`src/rtl/comb.sv`:
```
// Warning-logic leaf cell: L = (D AND X) OR A, plus a registered copy of L,
// a rising-edge pulse and a saturating count of those pulses.
module comb #(
   parameter int CNT_W = 8
) (
   input  logic             clk,
   input  logic             rst_n,
   input  logic             D,
   input  logic             X,
   input  logic             A,
   input  logic             cnt_clr,
   output logic             L,
   output logic             L_r,
   output logic             L_rise,
   output logic [CNT_W-1:0] L_cnt
);

   localparam logic [CNT_W-1:0] CNT_MAX = '1;

   logic             l_r_reg;
   logic             l_r_prev_reg;
   logic [CNT_W-1:0] l_cnt_reg;
   logic [CNT_W-1:0] l_cnt_next;
   logic             rise;

   assign L    = (D & X) | A;
   assign rise = l_r_reg & ~l_r_prev_reg;

   // Clear wins over a coincident rise; the counter holds at all-ones.
   always_comb begin
      l_cnt_next = l_cnt_reg;
      if (cnt_clr)
         l_cnt_next = '0;
      else if (rise && (l_cnt_reg != CNT_MAX))
         l_cnt_next = l_cnt_reg + CNT_W'(1);
   end

   always_ff @(posedge clk or negedge rst_n) begin
      if (!rst_n) begin
         l_r_reg      <= 1'b0;
         l_r_prev_reg <= 1'b0;
         l_cnt_reg    <= '0;
      end else begin
         l_r_reg      <= L;
         l_r_prev_reg <= l_r_reg;
         l_cnt_reg    <= l_cnt_next;
      end
   end

   assign L_r    = l_r_reg;
   assign L_rise = rise;
   assign L_cnt  = l_cnt_reg;

endmodule

```
`config.mk`:
```
export PLATFORM = asap7
export DESIGN_NAME = comb
export DESIGN_NICKNAME = d
export VERILOG_FILES = /design/src/rtl/comb.sv
export SDC_FILE = /design/constraint.sdc
export NUM_CORES = 1
export LEC_CHECK = 0
export BUFFER_PORTS_ARGS = -buffer_cell BUFx2_ASAP7_75t_R
export CAP_MARGIN = 5
export CORE_MARGIN = 2
export CORE_UTILIZATION = 40
export CORNER = BC
export DETAILED_ROUTE_END_ITERATION = 10
export GPL_TIMING_DRIVEN = 1
export PLACE_DENSITY = 0.7
export SLEW_MARGIN = 20
export SYNTH_ARGS = -nofsm -noshare
export SYNTH_HDL_FRONTEND = slang
export SYNTH_SLANG_ARGS = --single-unit
```
`constraint.sdc`:
```
# times in ps, capacitances in fF
create_clock -name clk -period 190 [get_ports clk]
set_clock_uncertainty 5 [all_clocks]
set_input_delay 57 -clock clk [delete_from_list [all_inputs] [get_ports clk]]
set_output_delay 57 -clock clk [all_outputs]
set_load 1 [all_outputs]
```
==> reports/results.ini, run 1 <==
[worst_setup_path]
worstPathArrival_ps=122
end_kind=output port
crit_path_start_kind=flop
cp_slowest_cell=DFFASRHQNx1
r2r_cells=4
slowest_delay_ps=46
r2r_setup_slack_ps=16
crit_start=L_r
rr_startpoint=L_cnt[1]
path_buf_inv=2
crit_fanout=4
worstPathRequired_ps=128
r2r-end=L_cnt[0]
critPathKind=reg2out
crit_family=flip-flops
cp_cell_sequence=INVx1 > AND2x2 > BUFx2

[die]
rows=15
core_sq_um=17.5
die_w_um=8.40
die_h_um=8.40
io_pins=17
dieArea_sq_um=70.5
initial_utilization_pct=44.2

[grt]
grt_max_degree=11
grt_pass1_vias=518
grt_pass1_wl_um=251
grt_remaining_overflow=0
grt_use_total_pct=2.97

[placement]
place_ws_ps=17.0
dp_hpwl_um=135
gp_congestion=0.502
portBuffers=16
place_inst=113

[final_layout]
largest_reg_flops=8
diodes=0
layout-drive-gt1-share_pct=36.0
final_common_cell=BUFx2
final_cell_mix=BUFx2, INVx1, DFFASRHQNx1, TIEHIx1
syn_to_final_growth_pct=35.9
stdcell_count=116
num-nets-final=94
final_util_pct=60.0
fillers=105

[routing]
drtAntennaViolNets=0
drc_errors=0
viasPerCell=5.16
dr.pass1.iters=2
wl_um=162
vias=598
wire_per_inst_um=1.40
drtIter0Drc=2

[clock_tree]
clkTransAtPathRegs_ps=14
clock-root-buffer=BUFx2
cts.sinks=10
cts_setup_buffers=0
cts_max_path_buffers=2
clkLatencyLatePin_ps=29
cts-resized-gates=0
cts_tree=done
ctsHoldBuffers=0
cts_htree_levels=1
cts_buffers=3

[logic_synthesis]
yosys_register_bits=10
syn_area_per_cell_sq_um=0.138
seq_area_frac_synth_pct=49.1
yosysWarnings=1
synthCells=56
yosysUniqueCellTypes=19
syn_area_sq_um=7.73

[hold_path]
hp-class=in2async

[pwr]
leakagePower_nw=5.08
finalPower_mw=0.121
ir_drop_v=0.00264
cellPowerDensity_nw_per_um2=11500

[sta]
tightest_slew_ps=34.3
tns_ps=0
max_freq_ghz=5.43
slew_headroom_pct=89.3
rsz0062_at_grt=no
min_period_over_period_pct=96.9
setup_violations=0
setup_ws_ps=5.81
finalWorstPathRequiredPeriod_ps=184
hold_viol_final=0
slew_viol_final=0

[run]
cap_violations=0

[outcome]
status=finished clean

==> cell usage after synthesis <==
cell type    number  area (sq um)
BUFx6f            1         0.146
OAI21x1           1         0.117
OR3x4             1         0.131
OA211x2           2         0.233
NOR2x1            4         0.350
OR4x1             2         0.204
TIEHIx1           1        0.0437
INVx1            11         0.481
OR5x1             1         0.117
XNOR2x2           1         0.160
AO21x1            4         0.350
AND2x2            2         0.175
DFFASRHQNx1      10          3.79
NAND2x1           3         0.262
OR3x1             4         0.350
OA21x2            2         0.204
AOI211x1          1         0.175
OR2x2             1        0.0875
AND3x1            4         0.350
==> layer usage <==
metal | part of all wire (%) | track usage, % | wire length [um]
M2 | 38 | 6.17 | 61
M7 | 0 | 0 | 0
M4 | 12 | 1.71 | 19
M6 | 0 | 0 | 0
M3 | 41 | 4.75 | 67
M5 | 8.0 | 2.21 | 13
==> logic make-up (layout without fill, tap and decap cells) <==
group	count (synthesis)	count (layout)	share of synthesized area, %
simple gates	22	22	26.2
buf+inv	12	33	8.11
compound gates	10	10	14.0
flops	10	10	49.1
other cells	1	10	0.566
xor+xnor	1	1	2.08
==> metrics by stage <==
stage / hold WS (ps) / instance area, sq um
after floorplan: 35.1 / 8.12
after global placement: 38.9 / 10.3
after detailed placement: 39.5 / 10.3
after CTS: 22.2 / 10.5
after global routing: 22.1 / 10.5
final: 21.8 / 10.5
==> power by group <==
part	leakage (nW)	internal, mW	total (mW)	switching, mW
logic	3.90	0.00968	0.0205	0.0108
registers	1.05	0.0513	0.0533	0.00192
clock network	0.130	0.0213	0.0469	0.0256
==> worst max-delay path by stage <==
stage	to	slack (ps)	cells past startpoint
6_report	L_rise	6	3
4_1_cts	L_rise	5	3
2_1_floorplan	L_cnt[0]	7	5
3_5_place_dp	L_cnt[0]	17	4
5_1_grt	L_rise	0.3	3
3_3_place_gp	L_cnt[0]	18	4
==> area by class of cell <==
type | instances | area, sq um | share of cell area [%]
Multi-Input combinational cell | 33 | 3.27 | 31.1
Inverter | 11 | 0.481 | 4.58
Sequential cell | 10 | 3.79 | 36.1
Timing Repair Buffer | 19 | 1.43 | 13.6
Clock buffer | 3 | 0.219 | 2.08
Tie cell | 10 | 0.437 | 4.17
Tap cell | 30 | 0.875 | 8.33
Note: power is estimated with default switching activity, not from simulation.
==> run 2: changes to the inputs <==
Settings changed: PLACE_DENSITY 0.7 to default, PLACE_DENSITY_LB_ADDON from default to 0.2, SETUP_SLACK_MARGIN from default to 5.0, TNS_END_PERCENT from default to 20.
==> run 2 against run 1 <==
Compared with the run above: worst hold slack worse by 1.3 ps; critical path depth unchanged; critical endpoint is now L_cnt[0]; largest cell class unchanged; global-route usage up 0.20 points; first-iteration DRC count rose to 7.5 times the previous value; sequential share of layout area down 0.98 points; sequential power about the same; routed wire length up 7.4%.
==> reports/results.ini, run 2 (synthesis results as in run 1) <==
[worst_setup_path]
crit_fanout=3  ; was 4
crit_path_start_kind=flop  ; unchanged
r2r-end=L_cnt[0]  ; unchanged
end_kind=output port  ; unchanged
cp_slowest_cell=DFFASRHQNx1  ; unchanged
r2r_setup_slack_ps=14  ; was 16 ps
worstPathRequired_ps=128  ; about the same
critPathKind=reg2out  ; unchanged
slowest_delay_ps=47  ; was 46 ps
worstPathArrival_ps=120  ; was 122 ps
cp_cell_sequence=BUFx3 > INVx1 > BUFx2  ; was INVx1 > AND2x2 > BUFx2
rr_startpoint=L_cnt[1]  ; unchanged
r2r_cells=4  ; unchanged

[routing]
wl_um=174  ; was 162 um
drtAntennaViolNets=0  ; unchanged
dr.pass1.iters=2  ; unchanged
vias=596  ; was 598
drc_errors=0  ; unchanged
drtIter0Drc=15  ; was 2
wire_per_inst_um=1.47  ; was 1.40 um
viasPerCell=5.05  ; was 5.16

[clock_tree]
clkLatencyLatePin_ps=29  ; about the same
cts_tree=done  ; unchanged
clkTransAtPathRegs_ps=15  ; was 14 ps
cts_htree_levels=1  ; unchanged
cts_buffers=3  ; unchanged
cts_setup_buffers=0  ; unchanged
cts.sinks=10  ; unchanged
clock-root-buffer=BUFx2  ; unchanged
cts_max_path_buffers=2  ; unchanged
ctsHoldBuffers=0  ; unchanged

[final_layout]
syn_to_final_growth_pct=39.6  ; was 35.9%
largest_reg_flops=8  ; unchanged
multi_input_area_sq_um=3.27  ; unchanged
final_cell_mix=BUFx2, DFFASRHQNx1, TIEHIx1, INVx1, BUFx3  ; was BUFx2, INVx1, DFFASRHQNx1, TIEHIx1
final_common_cell=BUFx2  ; unchanged
fillers=106  ; was 105
regArea_sq_um=3.79  ; unchanged
diodes=0  ; unchanged
num-nets-final=95  ; was 94
layout-drive-gt1-share_pct=38.6  ; was 36.0%
final_util_pct=61.7  ; was 60.0%

[sta]
rsz0062_at_grt=yes  ; was no
slew_headroom_pct=89.7  ; was 89.3%
setup_violations=0  ; unchanged
min_period_over_period_pct=95.6  ; was 96.9%
finalWorstPathRequiredPeriod_ps=182  ; was 184 ps
slew_viol_final=0  ; unchanged
max_freq_ghz=5.51  ; was 5.43 GHz
whs_ps=20.6  ; was 21.8 ps
hold_viol_final=0  ; unchanged
tns_ps=0  ; unchanged
tightest_slew_ps=32.9  ; was 34.3 ps

[die]
rows=15  ; unchanged
initial_utilization_pct=44.2  ; unchanged
io_pins=17  ; unchanged
die_h_um=8.40  ; unchanged
dieArea_sq_um=70.5  ; unchanged
core_sq_um=17.5  ; unchanged
die_w_um=8.40  ; unchanged

[placement]
portBuffers=16  ; unchanged
gp_congestion=0.498  ; was 0.502
dp_hpwl_um=146  ; was 135 um

[grt]
grt_use_total_pct=3.18  ; was 2.97%
grt_pass1_wl_um=274  ; was 251 um
grt_remaining_overflow=0  ; unchanged
grt_max_degree=11  ; unchanged
grt_pass1_vias=600  ; was 518

[pwr]
leakagePower_nw=5.43  ; was 5.08 nW
finalPower_mw=0.148  ; was 0.121 mW
cellPowerDensity_nw_per_um2=13700  ; was 11,500 nW/um^2
ir_drop_v=0.00310  ; was 0.00264 V

[outcome]
status=finished clean  ; unchanged

[hold_path]
hp-class=in2async  ; unchanged

[run]
cap_violations=0  ; unchanged

-- run 2: changes by cell type in the layout (fill, tap and decap cells not counted) --
cell	previous run	this run
INVx1	11	10
INVx2	0	1
BUFx8	0	1
BUFx2	19	18
BUFx3	3	5
-- run 2: worst max-delay path: cells and delay by family, from the launching register on --
family                 cells  cell delay [ps]
flip-flops                 1               47
buffers and inverters      3               43
-- run 2: metrics by stage --
stage	setup slack, ps	instance area (sq um)	cells
after detailed placement	15.1	10.4	114
after floorplan	6.59	8.12	65
after global routing	3.85	10.8	118
final	8.44	10.8	118
after CTS	6.82	10.8	118
after global placement	18.4	10.4	114
-- run 2: power breakdown --
| part | internal [mW] | switching [mW] | leakage (nW) |
|---|---|---|---|
| Clock | 0.0447 | 0.0293 | 0.283 |
| Combinational | 0.00993 | 0.0111 | 4.10 |
| Sequential | 0.0512 | 0.00205 | 1.05 |
-- run 2: what timing repair did --
item / CTS / global route
endpoints found under the setup margin: 1 / 1
pin swaps: 0 / 0
resized for setup: 1 / 1
-- run 2: how the worst max path moves through the flow --
stage                     endpoint  startpoint
after floorplan           L_cnt[0]    L_cnt[0]
after global placement    L_cnt[0]    L_cnt[1]
after detailed placement  L_cnt[0]    L_cnt[1]
after CTS                   L_rise         L_r
after global routing        L_rise         L_r
final                     L_cnt[0]    L_cnt[0]
-- run 2: area by class of cell --
class                   instances  area share (%)
clock buffers                   4            3.65
inverters                      11            4.59
multi-input cells              33            30.3
flip-flops and latches         10            35.1
well taps                      30            8.11
tie cells                      10            4.05
repair buffers                 20            14.2
-- run 2: metal layers --
| layer | track usage [%] | share of wire, % | vias up | routed length, um |
|---|---|---|---|---|
| M7 | 0 | 0 | - | 0 |
| M6 | 0 | 0 | 0 | 0 |
| M5 | 2.45 | 8.0 | 0 | 14 |
| M4 | 1.48 | 9.8 | 11 | 17 |
| M3 | 6.05 | 47 | 35 | 82 |
| M2 | 5.70 | 34 | 313 | 60 |
| M1 | - | - | 237 | - |
==> run 3: changes to the inputs <==
Settings changed: BUFFER_PORTS_ARGS -buffer_cell BUFx2_ASAP7_75t_R to default, DONT_BUFFER_PORTS from default to 1, HOLD_SLACK_MARGIN from default to 8.0.
==> run 3 against run 2 <==
Compared with the run above: global-route usage decreased by 0.27 points; worst hold slack got worse by 4.2 ps; power decreased by 23%.
==> reports/results.ini, run 3 (synthesis results as in run 1) <==
[grt]
grt_max_degree=11  ; unchanged
grt_pass1_wl_um=251  ; was 274 um
grt_use_total_pct=2.90  ; was 3.18%
grt_pass1_vias=543  ; was 600
grt_remaining_overflow=0  ; unchanged

[worst_setup_path]
crit_start=L_cnt[1]  ; was L_cnt[0]
end_kind=flop  ; was output port
crit_fanout=6  ; was 3
rr_startpoint=L_cnt[1]  ; unchanged
worstPathRequired_ps=202  ; was 128 ps
crit_path_start_kind=flop  ; unchanged
critPathKind=reg2reg  ; was reg2out
worstPathArrival_ps=187  ; was 120 ps

[sta]
rsz0062_at_grt=no  ; was yes
slew_headroom_pct=89.0  ; was 89.7%
setup_violations=0  ; unchanged
finalWorstPathRequiredPeriod_ps=176  ; was 182 ps
tightest_slew_ps=35.3  ; was 32.9 ps
slew_viol_final=0  ; unchanged
min_period_over_period_pct=92.5  ; was 95.6%
tns_ps=0  ; unchanged
whs_ps=16.4  ; was 20.6 ps
hold_viol_final=0  ; unchanged
max_freq_ghz=5.69  ; was 5.51 GHz

[placement]
dp_hpwl_um=131  ; was 146 um
gp_congestion=0.495  ; was 0.498
portBuffers=0  ; was 16

[pwr]
leakagePower_nw=4.22  ; was 5.43 nW
ir_drop_v=0.00267  ; was 0.00310 V
cellPowerDensity_nw_per_um2=12200  ; was 13,700 nW/um^2
p_int_mw=0.0788  ; was 0.106 mW
p_seq_share_pct=46.4  ; was 35.9%
clockPowerShare_pct=40.0  ; was 49.9%
switching_share_pct=31.4  ; was 28.6%
combPwrFrac_pct=13.5  ; was 14.2%
p_sw_mw=0.0361  ; was 0.0424 mW

[run]
cap_violations=0  ; unchanged

[routing]
vias=538  ; was 596
drtIter0Drc=20  ; was 15
drtAntennaViolNets=0  ; unchanged
wl_um=159  ; was 174 um
viasPerCell=5.33  ; was 5.05
dr.pass1.iters=4  ; was 2
wire_per_inst_um=1.57  ; was 1.47 um
drc_errors=0  ; unchanged

[clock_tree]
clock-root-buffer=BUFx2  ; unchanged
cts_buffers=3  ; unchanged
cts_tree=done  ; unchanged
cts_htree_levels=1  ; unchanged
cts_max_path_buffers=2  ; unchanged
clkLatencyLatePin_ps=28  ; was 29 ps
clkTransAtPathRegs_ps=13  ; was 15 ps
cts.sinks=10  ; unchanged
cts_setup_buffers=0  ; unchanged

[die]
dieArea_sq_um=70.5  ; unchanged
io_pins=17  ; unchanged
die_h_um=8.40  ; unchanged
rows=15  ; unchanged
initial_utilization_pct=44.2  ; unchanged
core_sq_um=17.5  ; unchanged
die_w_um=8.40  ; unchanged

[final_layout]
fillers=113  ; was 106
final_cell_mix=INVx1, DFFASRHQNx1, TIEHIx1  ; was BUFx2, DFFASRHQNx1, TIEHIx1, INVx1, BUFx3
num-nets-final=79  ; was 95
syn_to_final_growth_pct=21.7  ; was 39.6%
final_common_cell=INVx1  ; was BUFx2
largest_reg_flops=8  ; unchanged
layout-drive-gt1-share_pct=22.5  ; was 38.6%
diodes=0  ; unchanged

[hold_path]
worstHoldStart=cnt_clr
hp-class=in2reg  ; was in2async

[outcome]
status=finished clean  ; unchanged

run 3: cell count changes in the layout (fill, tap and decap cells not counted):
cell and change:
INVx2 -1, BUFx3 -2, BUFx2 -14, INVx1 +1, BUFx8 -1
run 3: cell type report:
class                           instances  area, sq um  share of cell area, %
Clock buffer                            3        0.219                   2.33
Inverter                               11        0.481                   5.12
Multi-Input combinational cell         33         3.27                   34.7
Sequential cell                        10         3.79                   40.3
Tap cell                               30        0.875                   9.30
Tie cell                               10        0.437                   4.65
Timing Repair Buffer                    4        0.335                   3.57
run 3: stage by stage:
step	total power [mW]	instance area [sq um]	util (%)	instances	setup WS [ps]
finish	0.115	9.40	53.8	101	14.3
detailed placement	0.0682	9.11	52.1	97	15.6
global route	0.120	9.40	53.8	101	10.7
floorplan	0.0671	8.12	-	65	6.59
CTS	0.116	9.40	53.8	101	14.4
global placement	0.0680	9.11	52.1	97	18.1
run 3: final timing paths:
kind                                end  slack (ps)  depth (start not counted)
setup / recovery               L_cnt[0]          14                          4
hold / removal                 L_cnt[7]          16                          1
setup reg to reg               L_cnt[0]          14                          4
hold reg to reg            l_r_prev_reg          40                          1
max in group asynchronous      L_cnt[4]         147                          1
min in group asynchronous      L_cnt[7]          22                          1
run 3: worst max-delay path: stages, from the launching register on:
cell,delay [ps]
DFFASRHQNx1,51
OR5x1,38
OA211x2,31
XNOR2x2,24
AND2x2,14
run 3: metal layers:
metal  vias to the layer above  wire length, um  global-route usage (%)  part of all wire (%)
M7                           -                0                       0                     0
M6                           0                0                       0                     0
M4                          10               19                    1.48                    12
M2                         291               61                    5.71                    38
M1                         204                -                       -                     -
M3                          33               65                    5.02                    41
M5                           0               12                    2.21                   7.5
run 3: what timing repair did:
| item | in CTS | in global routing |
|---|---|---|
| gates resized for setup | 0 | 0 |
| setup endpoints to repair | 0 | 0 |
| endpoints found under the hold margin | 10 | 0 |
| hold buffers | 1 | 0 |
run 3: power by group through the flow:
stage          combinational [mW]  clock, mW  sequential (mW)
4_1_cts                    0.0157     0.0475           0.0533
3_5_place_dp               0.0137          0           0.0545
3_3_place_gp               0.0136          0           0.0544
2_1_floorplan              0.0123          0           0.0548
5_1_grt                    0.0166     0.0498           0.0534
6_report                   0.0156     0.0460           0.0533
